The PDK used here is IHP SG13G2 with a modified .lib file: the timing, capacitance and power values were changed, while the .lef, .gds and wire RC files are unchanged. All results below are for the modified .lib, and differ from what the original PDK gives.

[src/rtl/sobol_gen_pkg.sv]
// -----------------------------------------------------------------------------
// qmc_pkg
// Shared types and constants for the one-dimensional Sobol point generator.
//   SOBOL_BITS    : width of the Sobol state and of every direction number
//   sobol_dir_t   : one MSB-aligned direction number
//   sobol_state_e : generator FSM states
//   default_dir() : power-on direction number for index k (van der Corput)
// -----------------------------------------------------------------------------
package qmc_pkg;

  localparam int SOBOL_BITS = 32;

  typedef logic [SOBOL_BITS-1:0] sobol_dir_t;

  typedef enum logic [1:0] {
    IDLE,
    RUN,
    DONE
  } sobol_state_e;

  // v_k = 1 << (31-k): with these the generator reproduces the base-2
  // van der Corput sequence, a usable default for any dimension.
  function automatic sobol_dir_t default_dir(input logic [4:0] k);
    return sobol_dir_t'(32'h8000_0000) >> k;
  endfunction

endpackage

[src/rtl/sobol_gen_if.sv]
// -----------------------------------------------------------------------------
// sobol_gen_if
// Downstream point stream of the Sobol generator (valid/ready handshake).
//   out_valid : u_out/idx_out carry a point (driven by master)
//   out_ready : consumer accepts the point this cycle (driven by slave)
//   u_out     : point in [0,1), unsigned fixed point, integer bits zero
//   idx_out   : Sobol index n of u_out
// -----------------------------------------------------------------------------
interface sobol_gen_if #(
  parameter int WIDTH = 32,
  parameter int CNT_W = 20
);

  logic             out_valid;
  logic             out_ready;
  logic [WIDTH-1:0] u_out;
  logic [CNT_W-1:0] idx_out;

  modport master (
    output out_valid,
    output u_out,
    output idx_out,
    input  out_ready
  );

  modport slave (
    input  out_valid,
    input  u_out,
    input  idx_out,
    output out_ready
  );

endinterface

[src/rtl/sobol_gen_ctz.sv]
// -----------------------------------------------------------------------------
// sobol_ctz
// Combinational trailing-ones encoder: returns the index of the lowest zero bit
// of a 32-bit word.
//   word_i : input word
//   idx_o  : index (0..31) of the lowest zero bit; 0 if the word is all ones
// -----------------------------------------------------------------------------
module sobol_ctz
  import qmc_pkg::*;
(
  input  sobol_dir_t  word_i,
  output logic [4:0]  idx_o
);

  // Scanning from the top down lets the lowest zero bit win as the last write.
  always_comb begin
    idx_o = '0;
    for (int i = SOBOL_BITS - 1; i >= 0; i--) begin
      if (!word_i[i]) begin
        idx_o = 5'(i);
      end
    end
  end

endmodule

[src/rtl/sobol_gen.sv]
// -----------------------------------------------------------------------------
// sobol_gen
// One-dimensional Sobol point generator (Antonov-Saleev Gray-code update),
// one point per cycle, stallable by the downstream handshake.
//   clk, rst_n  : clock, synchronous active-low reset
//   start       : begin a run (sampled only in IDLE)
//   num_points  : points to emit this run, latched on start
//   dir_we      : direction-number write strobe (IDLE only)
//   dir_addr    : direction index k
//   dir_data    : direction number v_k, MSB-aligned
//   busy        : high in RUN and DONE
//   done        : one-cycle pulse at end of run
//   out_if      : point stream (out_valid/out_ready/u_out/idx_out)
// Build option SOBOL_SKIP0_EN: runs start at n=1 so the point u=0 is never
// emitted; num_points still counts emitted points.
// -----------------------------------------------------------------------------
module sobol_gen
  import qmc_pkg::*;
#(
  parameter int WIDTH = 32,
  parameter int FRAC  = 16,
  parameter int CNT_W = 20
) (
  input  logic              clk,
  input  logic              rst_n,
  input  logic              start,
  input  logic [CNT_W-1:0]  num_points,
  input  logic              dir_we,
  input  logic [4:0]        dir_addr,
  input  logic [31:0]       dir_data,
  output logic              busy,
  output logic              done,
  sobol_gen_if.master       out_if
);

  sobol_state_e     state_q, state_d;
  sobol_dir_t       x_q, x_d;
  logic [CNT_W-1:0] n_q, n_d;
  logic [CNT_W-1:0] rem_q, rem_d;
  logic             valid_q, valid_d;
  sobol_dir_t       dir_q [SOBOL_BITS];
  sobol_dir_t       dir_d [SOBOL_BITS];

  sobol_dir_t       nWide;
  logic [4:0]       ctzIdx;

  // c = lowest zero bit of the index of the point being retired.
  assign nWide = sobol_dir_t'(n_q);

  sobol_ctz u_ctz (
    .word_i (nWide),
    .idx_o  (ctzIdx)
  );

  // State register; reset also restores the van der Corput directions.
  always_ff @(posedge clk) begin
    if (!rst_n) begin
      state_q <= IDLE;
      x_q     <= '0;
      n_q     <= '0;
      rem_q   <= '0;
      valid_q <= 1'b0;
      for (int k = 0; k < SOBOL_BITS; k++) begin
        dir_q[k] <= default_dir(5'(k));
      end
    end else begin
      state_q <= state_d;
      x_q     <= x_d;
      n_q     <= n_d;
      rem_q   <= rem_d;
      valid_q <= valid_d;
      dir_q   <= dir_d;
    end
  end

  // Next-state logic. Directions are only writable in IDLE so a run always
  // sees one consistent set; a run advances only on an accepted point.
  always_comb begin
    state_d = state_q;
    x_d     = x_q;
    n_d     = n_q;
    rem_d   = rem_q;
    valid_d = valid_q;
    dir_d   = dir_q;

    case (state_q)
      IDLE: begin
        valid_d = 1'b0;
        if (dir_we) begin
          dir_d[dir_addr] = dir_data;
        end
        if (start) begin
          if (num_points == '0) begin
            state_d = DONE;
          end else begin
            state_d = RUN;
            valid_d = 1'b1;
            rem_d   = num_points;
`ifdef SOBOL_SKIP0_EN
            // x_1 = x_0 ^ v[ctz(0)] = v[0]
            x_d     = dir_q[0];
            n_d     = CNT_W'(1);
`else
            x_d     = '0;
            n_d     = '0;
`endif
          end
        end
      end

      RUN: begin
        if (valid_q && out_if.out_ready) begin
          if (rem_q == CNT_W'(1)) begin
            state_d = DONE;
            valid_d = 1'b0;
          end else begin
            x_d     = x_q ^ dir_q[ctzIdx];
            n_d     = n_q + CNT_W'(1);
            rem_d   = rem_q - CNT_W'(1);
          end
        end
      end

      DONE: begin
        state_d = IDLE;
      end

      default: begin
        state_d = IDLE;
        valid_d = 1'b0;
      end
    endcase
  end

  // All outputs are decoded straight from registers.
  assign busy             = (state_q != IDLE);
  assign done             = (state_q == DONE);
  assign out_if.out_valid = valid_q;
  assign out_if.u_out     = WIDTH'(x_q[31 -: FRAC]);
  assign out_if.idx_out   = n_q;

endmodule

[src/flat_wrapper.sv]
// flat-port wrapper written by rule: the top's interface ports become plain ports
module sobol_gen_flat import qmc_pkg::*;
#(
  parameter int WIDTH = 32,
  parameter int FRAC  = 16,
  parameter int CNT_W = 20
)
  (clk, rst_n, start, num_points, dir_we, dir_addr, dir_data, busy, done, out_if_out_valid, out_if_u_out, out_if_idx_out, out_if_out_ready);
  sobol_gen_if #(.WIDTH(WIDTH), .CNT_W(CNT_W)) out_if_i ();
  input  logic clk;
  input  logic rst_n;
  input  logic start;
  input  logic [CNT_W-1:0] num_points;
  input  logic dir_we;
  input  logic [4:0] dir_addr;
  input  logic [31:0] dir_data;
  output logic busy;
  output logic done;
  output wire logic [$bits(out_if_i.out_valid)-1:0] out_if_out_valid;
  output wire logic [$bits(out_if_i.u_out)-1:0] out_if_u_out;
  output wire logic [$bits(out_if_i.idx_out)-1:0] out_if_idx_out;
  input wire logic [$bits(out_if_i.out_ready)-1:0] out_if_out_ready;
  assign out_if_out_valid = out_if_i.out_valid;
  assign out_if_u_out = out_if_i.u_out;
  assign out_if_idx_out = out_if_i.idx_out;
  assign out_if_i.out_ready = out_if_out_ready;
  sobol_gen #(.WIDTH(WIDTH), .FRAC(FRAC), .CNT_W(CNT_W)) u_core (.clk(clk), .rst_n(rst_n), .start(start), .num_points(num_points), .dir_we(dir_we), .dir_addr(dir_addr), .dir_data(dir_data), .busy(busy), .done(done), .out_if(out_if_i));
endmodule
[config.mk]
export PLATFORM = ihp-sg13g2
export DESIGN_NAME = sobol_gen_flat
export DESIGN_NICKNAME = d
export VERILOG_FILES = /design/src/rtl/sobol_gen_pkg.sv /design/src/rtl/sobol_gen_if.sv /design/src/rtl/sobol_gen_ctz.sv /design/src/rtl/sobol_gen.sv /design/src/flat_wrapper.sv
export SDC_FILE = /design/constraint.sdc
export NUM_CORES = 2
export LEC_CHECK = 0
export ABC_CLOCK_PERIOD_IN_PS = 3400
export BUFFER_PORTS_ARGS = -buffer_cell sg13g2_buf_2
export CELL_PAD_IN_SITES_DETAIL_PLACEMENT = 1
export CELL_PAD_IN_SITES_GLOBAL_PLACEMENT = 1
export CORE_MARGIN = 22
export CORE_UTILIZATION = 46
export DETAILED_ROUTE_END_ITERATION = 8
export GPL_TIMING_DRIVEN = 0
export HOLD_SLACK_MARGIN = 0.02
export LIB_FILES = /design/modified/sg13g2_stdcell_typ_1p20V_25C.lib
export PLACE_DENSITY_LB_ADDON = 0.15
export SETUP_SLACK_MARGIN = 0.05
export SKIP_CTS_REPAIR_TIMING = 1
export SLEW_MARGIN = 20
export SYNTH_ARGS = -nofsm -noshare
export SYNTH_HDL_FRONTEND = slang
export SYNTH_HIERARCHICAL = 1
export SYNTH_SLANG_ARGS = --single-unit
[constraint.sdc]
create_clock -name clk -period 3.4 [get_ports clk]
set_clock_uncertainty 0.05 [all_clocks]
set_input_delay 0.68 -clock clk [delete_from_list [all_inputs] [get_ports clk]]
set_output_delay 0.68 -clock clk [all_outputs]
set_load 0.02 [all_outputs]
[ihp-sg13g2_excerpts/config.mk]
# From ihp-sg13g2/config.mk (excerpt)
# A value set with ?= is a default, which the design's own settings replace.
export DONT_USE_CELLS += \
sg13g2_lgcp_1 \
sg13g2_sighold \
sg13g2_slgcp_1 \
sg13g2_dfrbp_2
export IO_PLACER_V ?= Metal2
export IO_PLACER_H ?= Metal3
export MIN_ROUTING_LAYER    ?= Metal2
export MAX_ROUTING_LAYER    ?= Metal5
[ihp-sg13g2_excerpts/tech.lef]
# From ihp-sg13g2/lef/sg13g2_tech.lef (excerpt)
LAYER Metal1
  TYPE ROUTING ;
  DIRECTION HORIZONTAL ;
  PITCH 0.42 ;
  WIDTH 0.16 ;
END Metal1
LAYER Metal2
  TYPE ROUTING ;
  DIRECTION VERTICAL ;
  PITCH 0.48 ;
  WIDTH 0.20 ;
END Metal2
LAYER Metal3
  TYPE ROUTING ;
  DIRECTION HORIZONTAL ;
  PITCH 0.42 ;
  WIDTH 0.20 ;
END Metal3
LAYER Metal4
  TYPE ROUTING ;
  DIRECTION VERTICAL ;
  PITCH 0.48 ;
  WIDTH 0.20 ;
END Metal4
LAYER Metal5
  TYPE ROUTING ;
  DIRECTION HORIZONTAL ;
  PITCH 0.42 ;
  WIDTH 0.20 ;
END Metal5
# From ihp-sg13g2/lef/sg13g2_stdcell.lef (excerpt)
SITE CoreSite
  CLASS CORE ;
  SIZE 0.48 BY 3.78 ;
END CoreSite
[ihp-sg13g2_excerpts/setRC.tcl]
# From ihp-sg13g2/setRC.tcl (excerpt)
# kohm/um and pF/um, for estimates until the routed wires are extracted.
set_layer_rc -layer Metal2 -resistance 2.53519E-03 -capacitance 1.69121E-04
set_layer_rc -layer Metal3 -resistance 1.54329E-03 -capacitance 1.82832E-04
set_layer_rc -layer Metal4 -resistance 6.31424E-04 -capacitance 1.66454E-04
set_layer_rc -layer Metal5 -resistance 6.84051E-04 -capacitance 8.57431E-05
set_wire_rc -signal -resistance 2.07259E-03 -capacitance 1.73072E-04
set_wire_rc -clock -resistance 2.48603E-03 -capacitance 1.44812E-04
[ihp-sg13g2_excerpts/modified/cells.lib]
/* modified .lib (not the original values) */
/* Excerpt of the modified library that the flow read. It holds, for a selection of cell families,
   the type with the most instances after synthesis. Some cells of the worst setup path after layout
   are included. Delay tables are given for some arcs of that path, cut to the rows and columns near
   its slews and loads. The other tables are samples, cut to their first index points. Other cells,
   attributes and tables are omitted. */
/* /design/modified/sg13g2_stdcell_typ_1p20V_25C.lib (modified) */
library (sg13g2_stdcell_typ_1p20V_25C) {
  delay_model : table_lookup;
  capacitive_load_unit (1,pf);
  leakage_power_unit : "1pW";
  time_unit : "1ns";
  voltage_unit : "1V";
  nom_voltage : 1.2;
  power_lut_template (POWER_7x7ds1) {
    variable_1 : input_transition_time;
    variable_2 : total_output_net_capacitance;
  }
  lu_table_template (TIMING_DELAY_7x7ds1) {
    variable_1 : input_net_transition;
    variable_2 : total_output_net_capacitance;
  }
  power_lut_template (passive_POWER_7x1ds1) {
    variable_1 : input_transition_time;
  }
  cell (sg13g2_a21oi_1) {
    area : 9.072;
    cell_leakage_power : 54.949;
    pin (Y) {
      direction : "output";
      function : "!((A1*A2)+B1)";
      timing () {
        related_pin : "A2";
        timing_sense : negative_unate;
        timing_type : combinational;
        cell_fall (TIMING_DELAY_7x7ds1) {
          index_1 ("0.0966, 0.174, 0.3294, 0.6408");
          index_2 ("0.001, 0.0234");
          values ( \
            "0.136347, 0.330096", \
            "0.171937, 0.390895", \
            "0.221438, 0.491163", \
            "0.288753, 0.648267" \
          );
        }
      }
      internal_power () {
        related_pin : "B1";
        rise_power (POWER_7x7ds1) {
          index_1 ("0.0186, 0.0966, 0.174");
          index_2 ("0.001, 0.0234, 0.039");
          values ( \
            "0.0045198, 0.00542159, 0.0053384", \
            "0.0044, 0.00492002, 0.00501682", \
            "0.00471037, 0.00476574, 0.00488566" \
          );
        }
      }
    }
    pin (A1) {
      direction : "input";
      capacitance : 0.00325503;
    }
    pin (A2) {
      direction : "input";
      capacitance : 0.00329345;
    }
    pin (B1) {
      direction : "input";
      capacitance : 0.00310855;
    }
  }
  cell (sg13g2_and2_1) {
    area : 9.072;
    cell_leakage_power : 86.6943;
    pin (X) {
      direction : "output";
      function : "(A*B)";
      timing () {
        related_pin : "A";
        timing_sense : positive_unate;
        timing_type : combinational;
        cell_rise (TIMING_DELAY_7x7ds1) {
          index_1 ("0.0186, 0.0966, 0.174");
          index_2 ("0.001, 0.0234");
          values ( \
            "0.079557, 0.162098", \
            "0.118185, 0.201894", \
            "0.143533, 0.228234" \
          );
        }
      }
    }
    pin (A) {
      direction : "input";
      capacitance : 0.00335618;
    }
    pin (B) {
      direction : "input";
      capacitance : 0.00334768;
    }
  }
  cell (sg13g2_buf_1) {
    area : 7.2576;
    cell_leakage_power : 68.3965;
    pin (X) {
      direction : "output";
      function : "A";
    }
    pin (A) {
      direction : "input";
      capacitance : 0.0028066;
    }
  }
  cell (sg13g2_buf_4) {
    area : 14.5152;
    pin (X) {
      direction : "output";
      function : "A";
      timing () {
        related_pin : "A";
        timing_sense : positive_unate;
        timing_type : combinational;
        cell_fall (TIMING_DELAY_7x7ds1) {
          index_1 ("0.0966, 0.174");
          index_2 ("0.001, 0.0936, 0.156");
          values ( \
            "0.110828, 0.183211, 0.222694", \
            "0.138223, 0.212921, 0.252368" \
          );
        }
      }
    }
    pin (A) {
      direction : "input";
      capacitance : 0.00459067;
    }
  }
  cell (sg13g2_dfrbpq_1) {
    area : 48.9888;
    cell_leakage_power : 423.728;
    pin (Q) {
      direction : "output";
      function : "IQ";
    }
    pin (CLK) {
      direction : "input";
      capacitance : 0.00299125;
      internal_power () {
        rise_power (passive_POWER_7x1ds1) {
          index_1 ("0.0186, 0.0966");
          values ( \
            "0.0153551, 0.0148181" \
          );
        }
      }
    }
    pin (D) {
      direction : "input";
      capacitance : 0.00153319;
    }
    pin (RESET_B) {
      direction : "input";
      capacitance : 0.00549359;
    }
    ff (IQ,IQN) {
      clear : "RESET_B'";
      clocked_on : "CLK";
      next_state : "D";
    }
  }
  cell (sg13g2_dfrbpq_2) {
    area : 50.8032;
    pin (Q) {
      direction : "output";
      function : "IQ";
      timing () {
        related_pin : "CLK";
        timing_sense : non_unate;
        timing_type : rising_edge;
        cell_fall (TIMING_DELAY_7x7ds1) {
          index_1 ("0.0186, 0.0966, 0.174");
          index_2 ("0.001, 0.0468, 0.078");
          values ( \
            "0.315244, 0.433129, 0.499391", \
            "0.386265, 0.504014, 0.570347", \
            "0.43411, 0.55185, 0.618191" \
          );
        }
      }
    }
    pin (CLK) {
      direction : "input";
      capacitance : 0.00300138;
    }
    pin (D) {
      direction : "input";
      capacitance : 0.00153714;
    }
    pin (RESET_B) {
      direction : "input";
      capacitance : 0.00554118;
    }
    ff (IQ,IQN) {
      clear : "RESET_B'";
      clocked_on : "CLK";
      next_state : "D";
    }
  }
  cell (sg13g2_inv_1) {
    area : 5.4432;
    cell_leakage_power : 32.1316;
    pin (Y) {
      direction : "output";
      function : "!(A)";
      timing () {
        related_pin : "A";
        timing_sense : negative_unate;
        timing_type : combinational;
        cell_rise (TIMING_DELAY_7x7ds1) {
          index_1 ("0.0186, 0.0966, 0.174");
          index_2 ("0.001, 0.0234");
          values ( \
            "0.0294075, 0.121403", \
            "0.0569618, 0.182152", \
            "0.0707268, 0.230273" \
          );
        }
      }
    }
    pin (A) {
      direction : "input";
      capacitance : 0.00283878;
    }
  }
  cell (sg13g2_mux4_1) {
    area : 38.1024;
    cell_leakage_power : 209.239;
    pin (X) {
      direction : "output";
      function : "(A0*(!S0*!S1))+(A1*(S0*!S1))+(A2*(!S0*S1))+(A3*(S0*S1))";
      timing () {
        related_pin : "A1";
        timing_sense : positive_unate;
        timing_type : combinational;
        cell_rise (TIMING_DELAY_7x7ds1) {
          index_1 ("0.174, 0.3294, 0.6408");
          index_2 ("0.001, 0.0234, 0.039");
          values ( \
            "0.330076, 0.465316, 0.540963", \
            "0.40422, 0.543907, 0.61967", \
            "0.516786, 0.664233, 0.741612" \
          );
        }
      }
      internal_power () {
        related_pin : "S1";
        rise_power (POWER_7x7ds1) {
          index_1 ("0.0186, 0.0966");
          index_2 ("0.001, 0.0234, 0.039");
          values ( \
            "0.0137575, 0.014311, 0.0143955", \
            "0.0143003, 0.0149707, 0.0150147" \
          );
        }
      }
    }
    pin (A0) {
      direction : "input";
      capacitance : 0.00350582;
    }
    pin (A1) {
      direction : "input";
      capacitance : 0.00347727;
    }
    pin (A2) {
      direction : "input";
      capacitance : 0.00350412;
    }
    pin (A3) {
      direction : "input";
      capacitance : 0.00358194;
    }
    pin (S0) {
      direction : "input";
      capacitance : 0.0103935;
    }
    pin (S1) {
      direction : "input";
      capacitance : 0.00632274;
    }
  }
  cell (sg13g2_nand2_1) {
    area : 7.2576;
    cell_leakage_power : 43.0602;
    pin (Y) {
      direction : "output";
      function : "!(A*B)";
    }
    pin (A) {
      direction : "input";
      capacitance : 0.00354969;
    }
    pin (B) {
      direction : "input";
      capacitance : 0.00366309;
    }
  }
  cell (sg13g2_nand4_1) {
    area : 10.8864;
    pin (Y) {
      direction : "output";
      function : "!(A*B*C*D)";
      timing () {
        related_pin : "A";
        timing_sense : negative_unate;
        timing_type : combinational;
        cell_fall (TIMING_DELAY_7x7ds1) {
          index_1 ("0.0966, 0.174, 0.3294");
          index_2 ("0.001, 0.0234");
          values ( \
            "0.138251, 0.447372", \
            "0.168827, 0.502557", \
            "0.212588, 0.602288" \
          );
        }
      }
    }
    pin (A) {
      direction : "input";
      capacitance : 0.00353137;
    }
    pin (B) {
      direction : "input";
      capacitance : 0.00370272;
    }
    pin (C) {
      direction : "input";
      capacitance : 0.00372576;
    }
    pin (D) {
      direction : "input";
      capacitance : 0.00368919;
    }
  }
  cell (sg13g2_nor2_1) {
    area : 7.2576;
    cell_leakage_power : 51.4126;
    pin (Y) {
      direction : "output";
      function : "!(A+B)";
    }
    pin (A) {
      direction : "input";
      capacitance : 0.00307109;
    }
    pin (B) {
      direction : "input";
      capacitance : 0.00294825;
    }
  }
  cell (sg13g2_nor4_2) {
    area : 21.7728;
    pin (Y) {
      direction : "output";
      function : "!(A+B+C+D)";
      timing () {
        related_pin : "B";
        timing_sense : negative_unate;
        timing_type : combinational;
        cell_rise (TIMING_DELAY_7x7ds1) {
          index_1 ("0.0186, 0.0966, 0.174");
          index_2 ("0.001, 0.0468");
          values ( \
            "0.143643, 0.514632", \
            "0.177892, 0.550676", \
            "0.200183, 0.579342" \
          );
        }
      }
    }
    pin (A) {
      direction : "input";
      capacitance : 0.00581647;
    }
    pin (B) {
      direction : "input";
      capacitance : 0.00577433;
    }
    pin (C) {
      direction : "input";
      capacitance : 0.00572878;
    }
    pin (D) {
      direction : "input";
      capacitance : 0.00558931;
    }
  }
  cell (sg13g2_o21ai_1) {
    area : 9.072;
    cell_leakage_power : 55.7216;
    pin (Y) {
      direction : "output";
      function : "!((A1+A2)*B1)";
      timing () {
        related_pin : "A1";
        timing_sense : negative_unate;
        timing_type : combinational;
        cell_rise (TIMING_DELAY_7x7ds1) {
          index_1 ("0.0186, 0.0966, 0.174");
          index_2 ("0.001, 0.0234, 0.039");
          values ( \
            "0.0715204, 0.239281, 0.354153", \
            "0.102023, 0.273954, 0.389129", \
            "0.121856, 0.303629, 0.419225" \
          );
        }
      }
    }
    pin (A1) {
      direction : "input";
      capacitance : 0.0030344;
    }
    pin (A2) {
      direction : "input";
      capacitance : 0.00300654;
    }
    pin (B1) {
      direction : "input";
      capacitance : 0.00288867;
    }
  }
  cell (sg13g2_or3_1) {
    area : 12.7008;
    cell_leakage_power : 113.388;
    pin (X) {
      direction : "output";
      function : "(A+B+C)";
      timing () {
        related_pin : "A";
        timing_sense : positive_unate;
        timing_type : combinational;
        cell_rise (TIMING_DELAY_7x7ds1) {
          index_1 ("0.0186, 0.0966");
          index_2 ("0.001, 0.0234, 0.039");
          values ( \
            "0.0942523, 0.193008, 0.256824", \
            "0.153945, 0.253276, 0.317035" \
          );
        }
      }
    }
    pin (A) {
      direction : "input";
      capacitance : 0.00274988;
    }
    pin (B) {
      direction : "input";
      capacitance : 0.00267929;
    }
    pin (C) {
      direction : "input";
      capacitance : 0.00254726;
    }
  }
  cell (sg13g2_tiehi) {
    area : 7.2576;
    cell_leakage_power : 38.3236;
    pin (L_HI) {
      direction : "output";
      function : "1";
    }
  }
  cell (sg13g2_xnor2_1) {
    area : 14.5152;
    cell_leakage_power : 103.227;
    pin (Y) {
      direction : "output";
      function : "!(A^B)";
      timing () {
        related_pin : "A";
        timing_sense : non_unate;
        timing_type : combinational;
        cell_rise (TIMING_DELAY_7x7ds1) {
          index_1 ("0.0186, 0.0966");
          index_2 ("0.001, 0.0234, 0.039");
          values ( \
            "0.0712589, 0.244204, 0.362015", \
            "0.107339, 0.286344, 0.404631" \
          );
        }
      }
    }
    pin (A) {
      direction : "input";
      capacitance : 0.00635262;
    }
    pin (B) {
      direction : "input";
      capacitance : 0.00574979;
    }
  }
}
The following results are with the modified .lib, not the original.
* Use of the excerpt's cells after synthesis *
cells by type
  library cell                   count  area of all instances (um^2)
  dfrbpq_1                       571    27972.6
  a21oi_1                        488    4427.1
  nand2_1                        470    3411.1
  o21ai_1                        367    3329.4
  buf_1                          252    1828.9
  nor2_1                         147    1066.9
  mux4_1                         124    4724.7
  and2_1                         96     870.9
  buf_4                          34     493.5
  inv_1                          29     157.9
  nand4_1                        24     261.3
  xnor2_1                        14     203.2
  or3_1                          7      88.9
  nor4_2                         5      108.9
  tiehi                          1      7.3
  types not in the excerpt (26)  578    6670.6
  all cells                      3207   55623.1

* Slew, load and delay along the final worst setup path *
Loads are pin plus wire capacitance. Wire resistance can move a delay away from a plain table lookup.

start of the path
  path kind = flip-flop to flip-flop
  clock arrival at the launching flip-flop = 0.4206 ns

arcs
  library cell  pins      edges         wire delay to the input (ns)  slew at the input (ns)  fanout  load (pF)  arc delay (ns)  arrival at the output (ns)
  dfrbpq_2      CLK -> Q  rise -> fall  0.0000                        0.0285                  4       0.0165     0.3639          0.7845
  nor2b_1       B_N -> Y  fall -> fall  0.0002                        0.0719                  1       0.0045     0.1218          0.9065
  o21ai_1       A1 -> Y   fall -> rise  0.0000                        0.0506                  1       0.0062     0.1235          1.0300
  nand4_1       A -> Y    rise -> fall  0.0001                        0.1050                  1       0.0046     0.1913          1.2214
  a221oi_1      B2 -> Y   fall -> rise  0.0000                        0.1718                  1       0.0047     0.3586          1.5800
  a21oi_1       A2 -> Y   rise -> fall  0.0000                        0.2597                  1       0.0082     0.2786          1.8586
  buf_4         A -> X    fall -> fall  0.0001                        0.1733                  2       0.0276     0.1593          2.0180
  buf_16        A -> X    fall -> fall  0.0005                        0.0443                  7       0.1216     0.1061          2.1246
  buf_16        A -> X    fall -> fall  0.0008                        0.0424                  3       0.0450     0.0911          2.2165
  buf_16        A -> X    fall -> fall  0.0013                        0.0275                  7       0.1029     0.0918          2.3096
  buf_16        A -> X    fall -> fall  0.0098                        0.0422                  3       0.0334     0.0889          2.4083
  buf_16        A -> X    fall -> fall  0.0001                        0.0253                  7       0.0926     0.0902          2.4987
  buf_1         A -> X    fall -> fall  0.0005                        0.0357                  1       0.0238     0.1288          2.6279
  buf_16        A -> X    fall -> fall  0.0003                        0.0886                  2       0.0487     0.1162          2.7444
  mux4_1        S1 -> X   fall -> rise  0.0008                        0.0298                  1       0.0402     0.3802          3.1254
  mux4_1        A1 -> X   rise -> rise  0.0019                        0.2930                  1       0.0066     0.4216          3.5489
  nor2_2        A -> Y    rise -> fall  0.0000                        0.0833                  1       0.0114     0.0855          3.6344
  nor4_2        B -> Y    fall -> rise  0.0002                        0.0537                  1       0.0186     0.3021          3.9367
  mux2_1        S -> X    rise -> fall  0.0007                        0.2855                  1       0.0033     0.3728          4.3102

at the end point
  arrival time = 4.3102 ns
  required time = 3.5289 ns
  setup slack = -0.7814 ns

The following results are with the modified .lib, not the original.
==> results.yml <==
run_status:
  status: "finished, violations left"
  violations: "max-fanout violations, negative setup slack"
final_layout:
  nNetsFinal: 4446
  final_cell_mix: "571 x tiehi, 564 x buf_1, 552 x dfrbpq_1"
  final_common_cell: "tiehi"
  antenna_cells: 0
  area_growth_pct: 26.0
  seqCellArea_mm2: 0.0280
  drive_above_1_share_pct: 11.0
  nFillCells: 7650
  multi_input_area_mm2: 0.0241
  stdcell_count: 4391
floorplanning:
  fp.coreArea_mm2: 0.120
  dieArea_mm2: 0.153
  rows: 91
  io-pin-count: 117
  tap-cell-count: 0
  die_h_um: 392
  die_x_um: 392
  start_util_pct: 46.5
critical_path:
  cp_num_buf_inv: 8
  cp_max_fo: 7
  crit_arrival_ns: 4.31
  crit_required_ns: 3.53
  path_common_cell: "buf_16"
  crit_family: "multiplexers"
  crit_path_cell_trace: "nor2b_1, o21ai_1, nand4_1, a221oi_1, a21oi_1, buf_4, buf_16, buf_16, buf_16, buf_16, buf_16, buf_1, buf_16, mux4_1, mux4_1, nor2_2, nor4_2, mux2_1"
  crit_slowest_cell: "mux4_1"
  critPathKind: "reg -> reg"
  endpoint_kind: "flip-flop"
  slowest_delay_ns: 0.42
  startpoint_type: "flip-flop"
synthesis:
  yosys-top-cells-area: "dfrbpq_1 50%, mux4_1 8.5%, a21oi_1 8.0%"
  synthCells: 3207
  synth_flop_cell: "dfrbpq_1"
  yosys.area.top_type: "dfrbpq_1"
  synth_area_mm2: 0.0556
  ys_seq_area_share_pct: 50.3
  synth.avg_cell_area_um2: 17.3
  synth_seq_cells: 571
  synth_top_area_share_pct: 50.3
  yosys_warnings: 5
  ys_types: 41
cts:
  cts_root_buffer: "buf_16"
  cts.reportedPaths.clkPinSlew_ns: 0.03
  clkLatencyLatePin_ns: 0.43
  cts_inserted_buffers: 89
  cts_tree: "done"
  numClockSinks: 571
  clockBufferDepth: 3
  htree_levels: 4
global_routing:
  grt_max_degree: 17
  antenna_found_initial: 1
  track_usage_pct: 17.8
  grt-ovfl-total: 0
  grt_pass1_wl_um: 286000
  grt_pass1_vias: 29181
placement:
  dp_hpwl_um: 174000
  post-place-cells: 4190
  io_buffers: 63
  gp_congestion: 0.570
routing:
  drt.antenna.violating_nets: 0
  dr.pass1.iters: 5
  vias: 30537
  routed_wl_um: 217000
  route.detailed.drc: 0
  post_drt_wl_per_cell_um: 49.5
  drt_iter0_drc: 3046
  via_per_inst: 6.95
timing:
  rsz0062_at_grt: "true"
  slew_violations: 0
  fmax_ghz: 0.239
  min_period_ns: 4.18
  fanout_violations: 1
  tns_ns: -10.55
  worst_pin_slew_ns: 0.666
  fin_crit_sh_pct: 123
  slew_headroom_pct: 73.4
  worst_slack_ns: -0.781
  setup_viol: 16
  hold_violations: 0
job:
  cap_violations: 0
hold_path:
  hold_path_class: "in -> reg"
power:
  total_power_uw: 21400
  leakage_uw: 2.03
  peakVddDrop_mv: 10.3
  p_per_area_mw_per_mm2: 305
==> worst min-delay path: cells and delay by family <==
kind | cells | cell delay [ns]
AO/OA/AOI/OAI | 1 | 0.11
AND/OR/NAND/NOR | 1 | 0.05
buffers and inverters | 1 | 0.08
==> worst paths after layout <==
path / depth (start not counted) / end / start / slack, ns
max: 18 / u_core/x_q[24] / u_core/out_if.idx_out[16] / -0.78
min: 3 / u_core/state_q[1] / start / 0.53
max reg2reg: 18 / u_core/x_q[24] / u_core/out_if.idx_out[16] / -0.78
min reg2reg: 2 / u_core/dir_q[760] / u_core/dir_q[760] / 0.54
==> layout make-up <==
| cell class | instances | share of cell area [%] |
|---|---|---|
| buffer | 404 | 5.84 |
| clock buffer | 97 | 6.28 |
| sequential | 571 | 40.0 |
| timing repair buffer | 458 | 6.65 |
| inverter | 30 | 0.254 |
| tie | 630 | 6.53 |
| multi-input combinational | 2200 | 34.5 |
| clock inverter | 1 | 0.0155 |
==> logic make-up (layout without fill, tap and decap cells) <==
| group | Yosys count | in the layout | share of synthesized area (%) |
|---|---|---|---|
| flip-flops | 571 | 571 | 50.3 |
| other | 2 | 630 | 0.0261 |
| multiplexers | 221 | 221 | 11.7 |
| buffers and inverters | 434 | 990 | 6.80 |
| XOR/XNOR | 15 | 15 | 0.391 |
| AND/OR/NAND/NOR | 1064 | 1064 | 15.9 |
| AO/OA/AOI/OAI | 900 | 900 | 14.9 |
==> power by group <==
group          switching (uW)  total (uW)  internal, uW
combinational             768        1120           347
clock                    2440        7500          5060
sequential               33.2       12700         12700
total                    3240       21400         18100
==> cells in the mapped netlist, types with 9 or more instances <==
library cell  instances
a21oi_1             488
a22oi_1              25
buf_2               104
a221oi_1             10
and2_1               96
nor2_1              147
inv_1                29
nand2_1             470
buf_8                13
nand2b_1             37
nor2b_1              49
buf_4                34
o21ai_1             367
nand3b_1             10
buf_1               252
nor3_1               26
mux4_1              124
nor4_1               28
dfrbpq_1            571
mux2_1               97
nand4_1              24
and4_1                9
nand3_1             137
xnor2_1              14
==> state kept, by name (all words and copies together) (netlist names) <==
name                     cells
u_core/state_q               2
u_core/x_q                  16
u_core/out_if.out_valid      1
u_core/out_if.idx_out       20
u_core/dir_q               512
u_core/rem_q                20
==> layer usage <==
| metal | vias up | wire [um] | global-route usage [%] |
|---|---|---|---|
| Metal5 | - | 5370 | 0.920 |
| Metal4 | 226 | 22700 | 3.14 |
| Metal3 | 1951 | 96700 | 29.3 |
| Metal2 | 14861 | 92600 | 38.7 |
| Metal1 | 13499 | - | - |
==> through the flow <==
step	hold slack, ns	utilization [%]	instance area, um2	worst slack [ns]
floorplan	0.467	-	60200	0.0518
global placement	0.502	50.8	60800	-1.37
detailed placement	0.522	52.6	62900	-3.39
CTS	0.462	56.3	67300	-3.38
global route	0.473	58.6	70100	-0.879
finish	0.527	58.6	70100	-0.781
Power figures use the tool's default switching activity.
